===== src/rtl/boot_loader_pkg.sv =====
// Purpose: shared types and constants for the boot loader slice.
// Latency: n/a (definitions only).
// Backpressure: n/a.
package boot_loader_pkg;

    // Loader FSM encodings. DONE and ERR are terminal until reset.
    typedef enum logic [2:0] {
        ST_HDR   = 3'd0,
        ST_DATA  = 3'd1,
        ST_WRITE = 3'd2,
        ST_DONE  = 3'd3,
        ST_ERR   = 3'd4
    } state_t;

    localparam int HDR_BYTES      = 2;
    localparam int BYTES_PER_WORD = 4;

endpackage


===== src/rtl/boot_loader_byte_packer.sv =====
// Purpose: packs a big-endian byte stream into 32-bit words.
// Latency: word_full is combinational with the 4th accept; packed word is valid the next cycle.
// Backpressure: none internally; the caller only asserts accept on a real transfer.
//
// Ports:
//   i_clk, i_rst_n     clock, async active-low reset
//   i_clear            restart byte counting (wins over i_accept)
//   i_accept, i_data   one byte shifted in per accept
//   o_byte_cnt         bytes accepted into the current word (mod 4)
//   o_word             shift register contents, newest byte in [7:0]
//   o_word_full        pulses on the accept that completes a word
module boot_loader_byte_packer
    import boot_loader_pkg::*;
(
    input  logic        i_clk,
    input  logic        i_rst_n,
    input  logic        i_clear,
    input  logic        i_accept,
    input  logic [7:0]  i_data,
    output logic [1:0]  o_byte_cnt,
    output logic [31:0] o_word,
    output logic        o_word_full
);

    logic [1:0]  r_cnt;
    logic [31:0] r_word;

    always_ff @(posedge i_clk or negedge i_rst_n) begin
        if (!i_rst_n) begin
            r_cnt  <= 2'd0;
            r_word <= 32'd0;
        end else begin
            if (i_accept) begin
                r_word <= {r_word[23:0], i_data};
            end
            if (i_clear) begin
                r_cnt <= 2'd0;
            end else if (i_accept) begin
                r_cnt <= r_cnt + 2'd1;
            end
        end
    end

    assign o_byte_cnt  = r_cnt;
    assign o_word      = r_word;
    assign o_word_full = i_accept && (r_cnt == 2'(BYTES_PER_WORD - 1));

endmodule


===== src/rtl/boot_loader.sv =====
// Purpose: loads a byte-stream program image into exmemory, then hands the memory port to the core.
// Latency: one write cycle after the 4th byte of each word; >=5 cycles per word; cpu_reset falls on the first DONE cycle.
// Backpressure: in_ready drops during the write cycle and after load/error; a held byte is taken in the next DATA cycle.
//
// Ports:
//   i_clk, i_reset                        clock, async active-low reset
//   i_in_valid, i_in_data, o_in_ready     byte stream (2-byte word count, then payload)
//   i_cpu_memwrite/adr/writedata          core memory port (used only after load)
//   o_mem_memwrite/adr/writedata          exmemory port
//   o_cpu_reset                           registered active-high core reset
//   o_load_done, o_load_err               load status
module boot_loader
    import boot_loader_pkg::*;
#(
    parameter int               WIDTH      = 32,
    parameter int               ADDR_WORDS = 256,
    parameter logic [WIDTH-1:0] BASE_ADR   = '0
) (
    input  logic             i_clk,
    input  logic             i_reset,
    input  logic             i_in_valid,
    input  logic [7:0]       i_in_data,
    output logic             o_in_ready,
    input  logic             i_cpu_memwrite,
    input  logic [WIDTH-1:0] i_cpu_adr,
    input  logic [WIDTH-1:0] i_cpu_writedata,
    output logic             o_mem_memwrite,
    output logic [WIDTH-1:0] o_mem_adr,
    output logic [WIDTH-1:0] o_mem_writedata,
    output logic             o_cpu_reset,
    output logic             o_load_done,
    output logic             o_load_err
);

    state_t      r_state;
    state_t      w_next;
    logic [15:0] r_count;
    logic [15:0] r_word_cnt;
    logic        r_cpu_reset;

    logic             w_xfer;
    logic             w_hdr_last;
    logic [15:0]      w_hdr_count;
    logic [1:0]       w_byte_cnt;
    logic [31:0]      w_word;
    logic             w_word_full;
    logic             w_last_word;
    logic [WIDTH-1:0] w_wr_adr;

    assign o_in_ready = (r_state == ST_HDR) || (r_state == ST_DATA);
    assign w_xfer     = i_in_valid && o_in_ready;

    // The packer is shared by header and payload: the header's first byte
    // sits in w_word[7:0] while the second byte is on the input.
    boot_loader_byte_packer u_packer (
        .i_clk       (i_clk),
        .i_rst_n     (i_reset),
        .i_clear     (w_hdr_last),
        .i_accept    (w_xfer),
        .i_data      (i_in_data),
        .o_byte_cnt  (w_byte_cnt),
        .o_word      (w_word),
        .o_word_full (w_word_full)
    );

    assign w_hdr_last  = (r_state == ST_HDR) && w_xfer &&
                         (w_byte_cnt == 2'(HDR_BYTES - 1));
    assign w_hdr_count = {w_word[7:0], i_in_data};
    assign w_last_word = ((r_word_cnt + 16'd1) == r_count);
    // Address arithmetic wraps at WIDTH bits.
    assign w_wr_adr    = BASE_ADR + (WIDTH'(r_word_cnt) << 2);

    always_comb begin
        w_next          = r_state;
        o_mem_memwrite  = 1'b0;
        o_mem_adr       = w_wr_adr;
        o_mem_writedata = WIDTH'(w_word);
        case (r_state)
            ST_HDR: begin
                if (w_hdr_last) begin
                    if (w_hdr_count == 16'd0) begin
                        w_next = ST_DONE;
                    end else if (32'(w_hdr_count) > 32'(ADDR_WORDS)) begin
                        w_next = ST_ERR;
                    end else begin
                        w_next = ST_DATA;
                    end
                end
            end
            ST_DATA: begin
                if (w_word_full) begin
                    w_next = ST_WRITE;
                end
            end
            ST_WRITE: begin
                o_mem_memwrite = 1'b1;
                w_next         = w_last_word ? ST_DONE : ST_DATA;
            end
            ST_DONE: begin
                o_mem_memwrite  = i_cpu_memwrite;
                o_mem_adr       = i_cpu_adr;
                o_mem_writedata = i_cpu_writedata;
            end
            ST_ERR: begin
                w_next = ST_ERR;
            end
            default: begin
                w_next = ST_HDR;
            end
        endcase
    end

    always_ff @(posedge i_clk or negedge i_reset) begin
        if (!i_reset) begin
            r_state     <= ST_HDR;
            r_count     <= 16'd0;
            r_word_cnt  <= 16'd0;
            r_cpu_reset <= 1'b1;
        end else begin
            r_state <= w_next;
            if (w_hdr_last) begin
                r_count <= w_hdr_count;
            end
            if (r_state == ST_WRITE) begin
                r_word_cnt <= r_word_cnt + 16'd1;
            end
            // Registered from next state so it drops on the first DONE cycle.
            r_cpu_reset <= (w_next != ST_DONE);
        end
    end

    assign o_cpu_reset = r_cpu_reset;
    assign o_load_done = (r_state == ST_DONE);
    assign o_load_err  = (r_state == ST_ERR);

endmodule


===== config.mk =====
export PLATFORM = asap7
export DESIGN_NAME = boot_loader
export DESIGN_NICKNAME = d
export VERILOG_FILES = /design/src/rtl/boot_loader_pkg.sv /design/src/rtl/boot_loader_byte_packer.sv /design/src/rtl/boot_loader.sv
export SDC_FILE = /design/constraint.sdc
export NUM_CORES = 1
export LEC_CHECK = 0
export ABC_AREA = 1
export BUFFER_PORTS_ARGS = -buffer_cell BUFx2_ASAP7_75t_R
export CAP_MARGIN = 10
export CELL_PAD_IN_SITES_DETAIL_PLACEMENT = 0
export CELL_PAD_IN_SITES_GLOBAL_PLACEMENT = 1
export CORE_ASPECT_RATIO = 0.5
export CORE_MARGIN = 1
export CORE_UTILIZATION = 35
export CORNER = TC
export CTS_BUF_LIST = BUFx4_ASAP7_75t_R BUFx8_ASAP7_75t_R
export DETAILED_ROUTE_END_ITERATION = 7
export PLACE_DENSITY_LB_ADDON = 0.1
export SLEW_MARGIN = 10
export SYNTH_ARGS = -nofsm -noshare
export SYNTH_HDL_FRONTEND = slang
export SYNTH_SLANG_ARGS = --single-unit

===== constraint.sdc =====
# times in ps, capacitances in fF
create_clock -name i_clk -period 580 [get_ports i_clk]
set_clock_uncertainty 10 [all_clocks]
set_input_delay 58 -clock i_clk [delete_from_list [all_inputs] [get_ports i_clk]]
set_output_delay 58 -clock i_clk [all_outputs]
set_load 1 [all_outputs]

===== asap7_excerpts/config.mk =====
# Excerpt of asap7/config.mk
# The design's config.mk overrides what is set with ?=.
export DONT_USE_CELLS          = *x1p*_ASAP7* *xp*_ASAP7*
export DONT_USE_CELLS          += SDF* ICG*
export IO_PLACER_H             ?= M4
export IO_PLACER_V             ?= M5
export PLACE_DENSITY ?= 0.60
export MIN_ROUTING_LAYER       ?= M2
export MIN_CLK_ROUTING_LAYER   ?= M4
export MAX_ROUTING_LAYER       ?= M7

===== asap7_excerpts/tech.lef =====
# Excerpt of asap7/lef/asap7_tech_1x_201209.lef
LAYER M2
  TYPE ROUTING ;
  DIRECTION HORIZONTAL ;
  WIDTH 0.018 ;
  PITCH 0.045 0.036 ;
END M2
LAYER M3
  TYPE ROUTING ;
  DIRECTION VERTICAL ;
  PITCH 0.036 ;
  WIDTH 0.018 ;
END M3
LAYER M4
  TYPE ROUTING ;
  DIRECTION HORIZONTAL ;
  PITCH 0.048 ;
  WIDTH 0.024 ;
END M4
LAYER M5
  TYPE ROUTING ;
  DIRECTION VERTICAL ;
  PITCH 0.048 ;
  WIDTH 0.024 ;
END M5
LAYER M6
  TYPE ROUTING ;
  DIRECTION HORIZONTAL ;
  PITCH 0.064 ;
  WIDTH 0.032 ;
END M6
LAYER M7
  TYPE ROUTING ;
  DIRECTION VERTICAL ;
  PITCH 0.064 ;
  WIDTH 0.032 ;
  TYPE ROUTING ;
  DIRECTION VERTICAL ;
END M7
# Excerpt of asap7/lef/asap7sc7p5t_28_R_1x_220121a.lef
SITE asap7sc7p5t
  CLASS CORE ;
  SIZE 0.054 BY 0.270 ;
END asap7sc7p5t

===== asap7_excerpts/setRC.tcl =====
# Excerpt of asap7/setRC.tcl
# kohm/um and fF/um, for estimates until the routed wires are extracted.
set_layer_rc -layer M2 -resistance 4.62311E-02 -capacitance 1.84542E-01
set_layer_rc -layer M3 -resistance 3.63251E-02 -capacitance 1.53955E-01
set_layer_rc -layer M4 -resistance 2.03083E-02 -capacitance 1.89434E-01
set_layer_rc -layer M5 -resistance 1.93005E-02 -capacitance 1.71593E-01
set_layer_rc -layer M6 -resistance 1.18619E-02 -capacitance 1.76146E-01
set_layer_rc -layer M7 -resistance 1.25311E-02 -capacitance 1.47030E-01
set_wire_rc -signal -resistance 3.23151E-02 -capacitance 1.73323E-01
set_wire_rc -clock -resistance 5.13971E-02 -capacitance 1.44549E-01

===== asap7_excerpts/cells.lib =====
/* Parts of the Liberty data used for synthesis and timing (excerpt, values as in the source). It
   holds, for a selection of cell families, the type with the most instances after synthesis of the
   first run. It also covers part of the worst setup path after synthesis of the first run. Delay
   tables are given for some arcs of that path, cut to the rows and columns near its slews and
   loads. Further tables are examples, with their first few index points only. All files have the
   units and conditions of the first. Everything else is left out. */
/* asap7/lib/NLDM/asap7sc7p5t_AO_RVT_TT_nldm_211120.lib.gz */
library (asap7sc7p5t_AO_RVT_TT_nldm_211120) {
  delay_model : table_lookup;
  capacitive_load_unit (1,ff);
  leakage_power_unit : "1pW";
  time_unit : "1ps";
  voltage_unit : "1V";
  nom_temperature : 25;
  nom_voltage : 0.7;
  operating_conditions (PVT_0P7V_25C) {
    process : 1;
    temperature : 25;
    voltage : 0.7;
  }
  lu_table_template (delay_template_7x7_x1) {
    variable_1 : input_net_transition;
    variable_2 : total_output_net_capacitance;
  }
  power_lut_template (power_template_7x7_x1) {
    variable_1 : input_transition_time;
    variable_2 : total_output_net_capacitance;
  }
  cell (AO21x1_ASAP7_75t_R) {
    area : 0.08748;
    leakage_power () {
      value : 121.333;
    }
    pin (Y) {
      direction : output;
      function : "(A1 * A2) + (B)";
      internal_power () {
        related_pin : "B";
        when : "(!A1 * !A2)";
        rise_power (power_template_7x7_x1) {
          index_1 ("5, 10");
          index_2 ("0.72, 1.44");
          values ( \
            "0.101072, 0.105126", \
            "0.096912, 0.100737" \
          );
        }
      }
    }
    pin (A1) {
      direction : input;
      capacitance : 0.556025;
    }
    pin (A2) {
      direction : input;
      capacitance : 0.57002;
    }
    pin (B) {
      direction : input;
      capacitance : 0.570737;
    }
  }
  cell (AOI21x1_ASAP7_75t_R) {
    area : 0.11664;
    pin (Y) {
      direction : output;
      function : "(!A1 * !B) + (!A2 * !B)";
      timing () {
        related_pin : "A2";
        timing_sense : negative_unate;
        timing_type : combinational;
        cell_fall (delay_template_7x7_x1) {
          index_1 ("20, 40, 80");
          index_2 ("0.36, 0.72, 1.44, 2.88");
          values ( \
            "9.68339, 10.9649, 13.3614, 17.7008", \
            "12.2613, 13.8808, 16.7794, 21.8327", \
            "15.6422, 17.7701, 21.5903, 27.9274" \
          );
        }
      }
    }
    pin (A1) {
      direction : input;
      capacitance : 1.11252;
    }
    pin (A2) {
      direction : input;
      capacitance : 0.963289;
    }
    pin (B) {
      direction : input;
      capacitance : 1.13437;
    }
  }
}
/* asap7/lib/NLDM/asap7sc7p5t_INVBUF_RVT_TT_nldm_220122.lib.gz */
library (asap7sc7p5t_INVBUF_RVT_TT_nldm_211120) {
  lu_table_template (delay_template_7x7_x1) {
    variable_1 : input_net_transition;
    variable_2 : total_output_net_capacitance;
  }
  cell (BUFx6f_ASAP7_75t_R) {
    area : 0.1458;
    pin (Y) {
      direction : output;
      function : "A";
      timing () {
        related_pin : "A";
        timing_sense : positive_unate;
        timing_type : combinational;
        cell_rise (delay_template_7x7_x1) {
          index_1 ("10, 20, 40");
          index_2 ("5.76, 11.52, 23.04");
          values ( \
            "18.8364, 23.095, 31.0416", \
            "22.1322, 26.3731, 34.3126", \
            "27.1907, 31.4782, 39.4574" \
          );
        }
      }
    }
    pin (A) {
      direction : input;
      capacitance : 1.20287;
    }
  }
  cell (INVx1_ASAP7_75t_R) {
    area : 0.04374;
    leakage_power () {
      value : 51.1588;
    }
    pin (Y) {
      direction : output;
      function : "!A";
    }
    pin (A) {
      direction : input;
      capacitance : 0.619928;
    }
  }
}
/* asap7/lib/NLDM/asap7sc7p5t_OA_RVT_TT_nldm_211120.lib.gz */
library (asap7sc7p5t_OA_RVT_TT_nldm_211120) {
  lu_table_template (delay_template_7x7_x1) {
    variable_1 : input_net_transition;
    variable_2 : total_output_net_capacitance;
  }
  cell (OAI21x1_ASAP7_75t_R) {
    area : 0.11664;
    pin (Y) {
      direction : output;
      function : "(!A1 * !A2) + (!B)";
      timing () {
        related_pin : "A1";
        timing_sense : negative_unate;
        timing_type : combinational;
        cell_fall (delay_template_7x7_x1) {
          index_1 ("10, 20, 40");
          index_2 ("1.44, 2.88, 5.76");
          values ( \
            "10.9496, 15.1471, 23.3949", \
            "12.9974, 17.48, 25.8351", \
            "16.0822, 21.3603, 30.4874" \
          );
        }
      }
    }
    pin (A1) {
      direction : input;
      capacitance : 1.1124;
    }
    pin (A2) {
      direction : input;
      capacitance : 0.952497;
    }
    pin (B) {
      direction : input;
      capacitance : 1.25069;
    }
  }
}
/* asap7/lib/NLDM/asap7sc7p5t_SEQ_RVT_TT_nldm_220123.lib */
library (asap7sc7p5t_SEQ_RVT_TT_nldm_220123) {
  lu_table_template (delay_template_7x7) {
    variable_1 : input_net_transition;
    variable_2 : total_output_net_capacitance;
  }
  power_lut_template (passive_power_template_7x1) {
    variable_1 : input_transition_time;
  }
  cell (DFFASRHQNx1_ASAP7_75t_R) {
    area : 0.37908;
    leakage_power () {
      value : 288.555;
    }
    pin (QN) {
      direction : output;
      function : "IQN";
      timing () {
        related_pin : "CLK";
        timing_sense : non_unate;
        timing_type : rising_edge;
        cell_rise (delay_template_7x7) {
          index_1 ("5, 10");
          index_2 ("0.72, 1.44");
          values ( \
            "51.286, 56.4726", \
            "53.0107, 58.1956" \
          );
        }
      }
    }
    pin (CLK) {
      direction : input;
      capacitance : 0.462899;
      internal_power () {
        when : "(!D * !RESETN * !SETN * !QN)";
        rise_power (passive_power_template_7x1) {
          index_1 ("5, 10, 20");
          values ( \
            "0.267014, 0.264108, 0.259228" \
          );
        }
      }
    }
    pin (D) {
      direction : input;
      capacitance : 0.561679;
    }
    pin (RESETN) {
      direction : input;
      capacitance : 0.73979;
    }
    pin (SETN) {
      direction : input;
      capacitance : 1.07945;
    }
    ff (IQN,IQNN) {
      clear : "!SETN";
      clocked_on : "CLK";
      next_state : "!D";
      preset : "!RESETN";
    }
  }
}
/* asap7/lib/NLDM/asap7sc7p5t_SIMPLE_RVT_TT_nldm_211120.lib.gz */
library (asap7sc7p5t_SIMPLE_RVT_TT_nldm_211120) {
  lu_table_template (delay_template_7x7_x1) {
    variable_1 : input_net_transition;
    variable_2 : total_output_net_capacitance;
  }
  cell (AND2x2_ASAP7_75t_R) {
    area : 0.08748;
    pin (Y) {
      direction : output;
      function : "(A * B)";
      timing () {
        related_pin : "B";
        timing_sense : positive_unate;
        timing_type : combinational;
        cell_fall (delay_template_7x7_x1) {
          index_1 ("40, 80");
          index_2 ("1.44, 2.88, 5.76");
          values ( \
            "30.8326, 34.0313, 39.3245", \
            "39.9316, 43.3393, 48.9381" \
          );
        }
      }
    }
    pin (A) {
      direction : input;
      capacitance : 0.483326;
    }
    pin (B) {
      direction : input;
      capacitance : 0.526322;
    }
  }
  cell (AND3x1_ASAP7_75t_R) {
    area : 0.08748;
    leakage_power () {
      value : 100.76;
    }
    pin (Y) {
      direction : output;
      function : "(A * B * C)";
    }
    pin (A) {
      direction : input;
      capacitance : 0.589755;
    }
    pin (B) {
      direction : input;
      capacitance : 0.553015;
    }
    pin (C) {
      direction : input;
      capacitance : 0.55229;
    }
  }
  cell (NAND2x2_ASAP7_75t_R) {
    area : 0.1458;
    pin (Y) {
      direction : output;
      function : "(!A) + (!B)";
      timing () {
        related_pin : "B";
        timing_sense : negative_unate;
        timing_type : combinational;
        cell_rise (delay_template_7x7_x1) {
          index_1 ("20, 40");
          index_2 ("1.44, 2.88, 5.76");
          values ( \
            "13.4508, 16.9193, 22.8014", \
            "17.9853, 22.6464, 30.0821" \
          );
        }
      }
    }
    pin (A) {
      direction : input;
      capacitance : 1.92205;
    }
    pin (B) {
      direction : input;
      capacitance : 2.03952;
    }
  }
  cell (NOR2x1_ASAP7_75t_R) {
    area : 0.08748;
    leakage_power () {
      value : 82.0628;
    }
    pin (Y) {
      direction : output;
      function : "(!A * !B)";
    }
    pin (A) {
      direction : input;
      capacitance : 1.00136;
    }
    pin (B) {
      direction : input;
      capacitance : 1.01718;
    }
  }
  cell (NOR2x2_ASAP7_75t_R) {
    area : 0.1458;
    pin (Y) {
      direction : output;
      function : "(!A * !B)";
      timing () {
        related_pin : "A";
        timing_sense : negative_unate;
        timing_type : combinational;
        cell_fall (delay_template_7x7_x1) {
          index_1 ("5, 10, 20, 40, 80");
          index_2 ("1.44, 2.88, 5.76, 11.52, 23.04");
          values ( \
            "8.76278, 11.2455, 16.0231, 25.4734, 44.2764", \
            "10.4477, 12.9059, 17.7242, 27.2258, 45.9804", \
            "13.5865, 16.426, 21.2654, 30.7164, 49.3939", \
            "18.053, 21.9103, 27.9938, 37.7915, 56.8479", \
            "24.284, 29.2631, 37.7358, 50.7992, 71.1425" \
          );
        }
      }
    }
    pin (A) {
      direction : input;
      capacitance : 1.93079;
    }
    pin (B) {
      direction : input;
      capacitance : 2.05083;
    }
  }
}

# The excerpt's cells in the synthesized netlist of the first run
synth_cell_usage:
  columns: ["cell", "n", "total_area_um2"]
  rows:
  - ["AO21x1", 114, 9.973]
  - ["NOR2x1", 89, 7.786]
  - ["DFFASRHQNx1", 70, 26.536]
  - ["AND3x1", 68, 5.949]
  - ["INVx1", 67, 2.931]
  - ["OAI21x1", 18, 2.100]
  - ["AOI21x1", 17, 1.983]
  - ["AND2x2", 8, 0.700]
  - ["NOR2x2", 5, 0.729]
  - ["NAND2x2", 3, 0.437]
  - ["BUFx6f", 1, 0.146]
  - ["types not in the excerpt (17)", 95, 9.667]
  - ["total", 555, 68.934]

# Cell delays on the worst setup path before layout of the first run
# Ideal clock, no wire load.
synth_launch:
  path_type: "register -> register"
  launch_clk_at_ps: 0.0
synth_arcs:
  columns: ["cell", "pins", "edge_in_out", "in_slew_ps", "fanout", "load_fF", "arc_delay_ps", "out_arrival_ps"]
  rows:
  - ["DFFASRHQNx1", "CLK -> QN", "rise -> rise", 0.0, 1, 1.20, 53.0, 53.0]
  - ["BUFx6f", "A -> Y", "rise -> rise", 23.9, 8, 8.61, 25.2, 78.3]
  - ["NOR2x2", "A -> Y", "rise -> fall", 17.1, 7, 8.18, 24.2, 102.5]
  - ["NAND2x2", "A -> Y", "fall -> rise", 33.8, 9, 9.68, 37.6, 140.1]
  - ["NOR2x2", "A -> Y", "rise -> fall", 52.2, 8, 8.78, 36.6, 176.7]
  - ["AND2x2", "B -> Y", "fall -> fall", 42.7, 2, 1.96, 32.6, 209.4]
  - ["AOI21x1", "A2 -> Y", "fall -> rise", 12.6, 2, 2.98, 21.2, 230.5]
  - ["NOR2x2", "A -> Y", "rise -> fall", 35.9, 2, 2.01, 18.6, 249.1]
  - ["NAND2x1", "B -> Y", "fall -> rise", 18.4, 1, 0.96, 14.0, 263.1]
  - ["AOI21x1", "A2 -> Y", "rise -> fall", 21.8, 1, 0.99, 12.1, 275.2]
  - ["NAND2x1", "B -> Y", "fall -> rise", 15.0, 1, 1.11, 13.5, 288.7]
  - ["OAI21x1", "A1 -> Y", "rise -> fall", 17.7, 2, 2.60, 16.1, 304.8]
  - ["NAND2x2", "B -> Y", "fall -> rise", 22.9, 1, 0.56, 11.9, 316.7]
synth_path_end:
  arrival_time_ps: 316.7
  required_ps: 548.7
  slack_ps: 232.0

==> results of run 1 <==
routing by layer:
metal | part of all wire | wire [um]
M6 | 0 | 0
M2 | 0.46 | 764
M4 | 0.072 | 121
M5 | 0.056 | 93
M7 | 0 | 0
M3 | 0.41 | 694
synthesized netlist by cell type:
library cell  count  area share
AO21x1          114        0.14
NOR2x1           89        0.11
DFFASRHQNx1      70        0.38
AND3x1           68       0.086
INVx1            67       0.043
BUFx2            34       0.036
NAND2x1          24       0.030
OAI21x1          18       0.030
AOI21x1          17       0.029
AND2x2            8       0.010
NAND3x1           7       0.016
XOR2x2            6       0.014
NOR2x2            5       0.011
XNOR2x2           4      0.0093
NAND2x2           3      0.0063
NOR3x1            3      0.0070
OA21x2            3      0.0044
AND4x1            2      0.0030
BUFx3             2      0.0025
OR4x1             2      0.0030
XOR2x1            2      0.0051
AND5x1            1      0.0017
AO22x1            1      0.0019
BUFx4f            1      0.0017
BUFx6f            1      0.0021
INVx2             1     0.00085
TIEHIx1           1     0.00063
XNOR2x1           1      0.0025
registers in the layout, summed over array words and instances (netlist names):
register	count
r_word_cnt	16
u_packer.o_byte_cnt	2
u_packer.o_word	32
r_count	16
r_state	3
o_cpu_reset	1
final timing paths:
kind / startpoint / endpoint / slack [ps]
worst max register to register: r_word_cnt[0] / o_cpu_reset / 161
worst min register to register: u_packer.o_word[18] / u_packer.o_word[26] / 66
max in group asynchronous: i_reset / r_word_cnt[1] / 415
worst max-delay path: r_state[1] / o_mem_writedata[12] / 103
min in group asynchronous: i_reset / u_packer.o_word[14] / 21
worst min-delay path: i_in_data[6] / u_packer.o_word[6] / 7
kinds of logic (layout without fill, tap and decap cells):
group           Yosys count  count (layout)  share of synthesized area
buf+inv                 106             236                     0.0857
xor+xnor                 13              13                     0.0309
simple gates            212             212                      0.288
compound gates          153             153                      0.210
flops                    70              70                      0.385
other cells               1              70                   0.000635
area by class of cell:
type / instances / area share
Tie cell: 70 / 0.0365
Clock inverter: 7 / 0.00713
Clock buffer: 9 / 0.0110
Inverter: 68 / 0.0358
Multi-Input combinational cell: 378 / 0.435
Sequential cell: 70 / 0.316
Timing Repair Buffer: 152 / 0.134
Tap cell: 72 / 0.0250
critical path, stage by stage, from the launching register on:
cell and delay (ps):
DFFASRHQNx1 75, INVx2 56, AND3x1 42, INVx1 56
BUFx3 60, AO21x1 30, BUFx2 20
power by group through the flow:
stage	clock [mW]	combinational [mW]	sequential, mW
finish	0.0911	0.293	0.251
detailed placement	0	0.295	0.255
CTS	0.0930	0.297	0.252
floorplan	0	0.238	0.241
global placement	0	0.294	0.255
global route	0.0976	0.312	0.256
through the flow:
step                utilization  worst slack (ps)
CTS                       0.435              97.6
floorplan                     -               232
global placement          0.427               169
detailed placement        0.427               166
global route              0.435              82.4
finish                    0.435               103
==> qor.csv, run 1 <==
stage,metric,value,unit
setup_path,r2r_cells,11,
timing,whs,6.90,ps
global_routing,grt_use_total,0.0797,
clock_network,cts_tree,built,
setup_path,cp_max_fo,26,
clock_network,htree_levels,3,
floorplan,dieArea,261,um2
routing,avgViaCountPerCell,6.69,
layout,mostFrequentLayoutCell,BUFx2,
floorplan,boundaryPins,145,
layout,fillers,1072,
layout,multi_input_area,36.5,um2
clock_network,cts_resized,0,
timing,setup_viol,0,
timing,final.min_clock_period,477,ps
timing,tns,0,ps
timing,hold_viol,0,
placed_design,hpwl,1280,um
floorplan,die_w,21.8,um
layout,diodes,0,
floorplan,row_count,36,
routing,dr.pass1.iters,4,
clock_network,ctsHoldBuffers,0,
setup_path,crit_type,reg2out,
floorplan,initial_core_util,0.358,
timing,post-route-period-util,0.823,
yosys,synthCells,555,
routing,postRouteWirelength,1670,um
power,power.leakage,61.8,nW
layout,drive_above_1_share,0.264,
clock_network,insertion_delay,65,ps
yosys,ys_seq_elements,70,
power,combPwrFrac,0.462,
power,clkPwrFrac,0.143,
timing,fmax,2100,MHz
power,powerDensity,7580,nW/um2
layout,areaGrowthSynthToFinish,21.7,%
global_routing,gr-usage-m2,0.197,
yosys,synth_cell_types,28,
clock_network,cts_sinks,70,
setup_path,start_kind,flop,
global_routing,overflow,0,
layout,seq_area,26.5,um2
outcome,outcome,completed,
global_routing,grt_use_m4,0.0274,
layout,finalNonFillerCells,826,
timing,worstMarginPinSlew,237,ps
placed_design,postPlaceCellArea,82.3,um2
floorplan,coreArea,193,um2
layout,final_nets,825,
clock_network,cts.clk_slew.worst_paths,25,ps
global_routing,grt_max_degree,67,
layout,final_cell_mix,"BUFx2 (144), AO21x1 (114), NOR2x1 (89), DFFASRHQNx1 (70), TIEHIx1 (70)",
timing,rsz0062_at_grt,no,
placed_design,io_buffers,144,
global_routing,grt.busiest_layer,M2,
routing,ant_nets,0,
run,max_cap_viol_count,0,
yosys,synth_area_per_cell,0.124,um2
power,power,0.636,mW
yosys,seq_area_frac_synth,0.385,
global_routing,grt_use_m3,0.141,
global_routing,grt_pass1_vias,5177,
routing,wl_per_cell,2.03,um
power,p_seq_frac,0.395,
timing,relSlewSlack,0.259,
yosys,syn-cell-area,68.9,um2
routing,drt_iter0_drc,122,
setup_path,critPathArrivalTime,409,ps
routing,drc,0,
min_path,worstHoldPathCells,2,
layout,final_area,83.9,um2
clock_network,cts_setup_buffers,0,
clock_network,clk_root_buffer_cell,BUFx4,
clock_network,clock_path_buffers,2,
yosys,synth_warnings,1,
power,switchingPower,0.255,mW
placed_design,placed_cells,810,
routing,vias,5526,
clock_network,cts-buffers-inserted,9,
power,irDropWorstVdd,1.73,mV
power,p_int,0.381,mW
setup_path,required,512,ps
global_routing,grt_first_pass_wirelength,2630,um
min_path,hp-class,in2reg,
timing,slew_violations,0,
power,p_sw_frac,0.401,
setup_path,endpoint_kind,output pin,
placed_design,finalWeightedCongestion,0.557,
floorplan,dieHeight,11.9,um
Power figures use the tool's default switching activity.
==> run 2: changes to the inputs <==
- clock period: 580 -> 430 ps (I/O delays scaled with it)
==> qor.csv, run 2 (synthesis results as in run 1) <==
stage,metric,value,unit,change
outcome,outcome,completed,,
setup_path,required,377,ps,-135 ps
timing,whs,6.40,ps,-0.493 ps
clock_network,insertion_delay,65,ps,about the same
clock_network,cts-buffers-inserted,9,,unchanged
routing,wl_per_cell,2.05,um,+1.3%
setup_path,crit_path_start,r_state[2],,
layout,drive_above_1_share,0.277,,+0.0134
layout,areaGrowthSynthToFinish,23.5,%,
timing,fmax,2460,MHz,
timing,worstMarginPinSlew,216,ps,-20.8 ps
timing,final.min_clock_period,406,ps,
placed_design,io_buffers,144,,unchanged
setup_path,worstPathCellList,"INVx1, NOR2x1, BUFx6f, AND3x1, AO21x1, BUFx2",,
timing,post-route-period-util,0.944,,
setup_path,cp_top_family,buffers and inverters,,
placed_design,postPlaceCellArea,82.8,um2,+0.60%
clock_network,cts_tree,built,,
setup_path,cp_num_buf_inv,3,,-1
layout,mostFrequentLayoutCell,BUFx2,,
timing,setup_viol,0,,unchanged
setup_path,endpoint_kind,output pin,,
global_routing,grt_pass1_vias,5345,,+3.2%
setup_path,start_kind,flop,,
floorplan,boundaryPins,145,,unchanged
global_routing,overflow,0,,unchanged
run,max_cap_viol_count,0,,unchanged
global_routing,grt_first_pass_wirelength,2690,um,+2.2%
floorplan,coreArea,193,um2,unchanged
clock_network,clock_path_buffers,2,,unchanged
power,irDropWorstVdd,2.07,mV,+20%
floorplan,initial_core_util,0.358,,unchanged
timing,hold_viol,0,,unchanged
clock_network,htree_levels,3,,unchanged
setup_path,crit_type,reg2out,,
clock_network,cts.clk_slew.worst_paths,25,ps,about the same
setup_path,slowest_stage,DFFASRHQNx1,,
routing,postRouteWirelength,1720,um,+3.0%
placed_design,finalWeightedCongestion,0.562,,+0.95%
setup_path,r2r_start,r_word_cnt[1],,
timing,tns,0,ps,unchanged
setup_path,critPathArrivalTime,353,ps,-56 ps
setup_path,cp_max_fo,51,,+96%
layout,final_area,85.1,um2,+1.5%
min_path,hp-class,in2async,,
routing,vias,5562,,+0.65%
timing,slew_violations,0,,unchanged
global_routing,grt_max_degree,67,,unchanged
routing,drc,0,,unchanged
power,power.leakage,63.6,nW,+2.9%
layout,fillers,1068,,-0.37%
routing,dr.pass1.iters,4,,unchanged
layout,final_nets,839,,+1.7%
floorplan,row_count,36,,unchanged
timing,relSlewSlack,0.324,,+0.0651
floorplan,dieArea,261,um2,unchanged
routing,avgViaCountPerCell,6.62,,-1.0%
layout,diodes,0,,unchanged
setup_path,critPathMaxStageDelay,80,ps,+5 ps
timing,rsz0062_at_grt,no,,
floorplan,die_w,21.8,um,unchanged
clock_network,clk_root_buffer_cell,BUFx4,,
routing,ant_nets,0,,unchanged
floorplan,dieHeight,11.9,um,unchanged
layout,largest_register_ffs,32,,unchanged
clock_network,cts_sinks,70,,unchanged
placed_design,hpwl,1310,um,+2.3%
layout,postLayoutCoreUtil,0.442,,+0.00666
global_routing,grt_use_total,0.0817,,+0.00196
layout,final_cell_mix,"BUFx2 (153), AO21x1 (114), NOR2x1 (89), DFFASRHQNx1 (70), TIEHIx1 (70)",,
power,powerDensity,10300,nW/um2,+35%
routing,drt_iter0_drc,165,,+35%
-- run 2: cell types whose count changed in the layout (fill, tap and decap cells not counted), sizes merged --
cell,before,now
BUF,161,176
INV,75,74
-- run 2: what timing repair did --
item | CTS | global route
hold buffers | 9 | 0
hold endpoints to repair | 41 | 0
setup buffers | 0 | 0
resized for setup | 0 | 0
-- run 2: path summary, 6_finish.rpt --
check,end,slack [ps],depth (start not counted)
setup / recovery,o_mem_writedata[21],24,6
max in group asynchronous,r_count[2],288,3
min in group i_clk,r_count[3],8,3
setup reg to reg,o_cpu_reset,30,11
hold reg to reg,u_packer.o_word[15],66,2
hold / removal,u_packer.o_word[15],6,2
-- run 2: cell type report --
type	count	area, um2	area share
tie cells	70	3.06	0.0360
multi-input cells	378	36.5	0.428
clock buffers	10	1.09	0.0128
inverters	68	3.00	0.0353
clock inverters	6	0.554	0.00651
well taps	72	2.10	0.0247
repair buffers	166	12.3	0.145
flip-flops and latches	70	26.5	0.312
-- run 2: per-stage QoR --
step	std cells	power (mW)	setup slack (ps)
after floorplan	624	0.645	82.0
after global placement	815	0.748	40.4
after detailed placement	815	0.747	33.2
after CTS	840	0.880	25.9
after global routing	840	0.913	7.17
final	840	0.874	24.2
-- run 2: metal layers --
metal	global-route usage	routed length, um	up-vias
M1	-	-	2144
M2	0.204	767	2984
M3	0.143	720	319
M4	0.0281	147	115
M5	0.0265	89	0
M6	0	0	0
M7	0	0	-
-- run 2: power by group --
| part | leakage [nW] | switching [mW] | internal, mW |
|---|---|---|---|
| Sequential | 11.3 | 0.0692 | 0.265 |
| Clock | 1.98 | 0.0791 | 0.0528 |
| Combinational | 50.3 | 0.200 | 0.207 |
| Total | 63.6 | 0.348 | 0.525 |
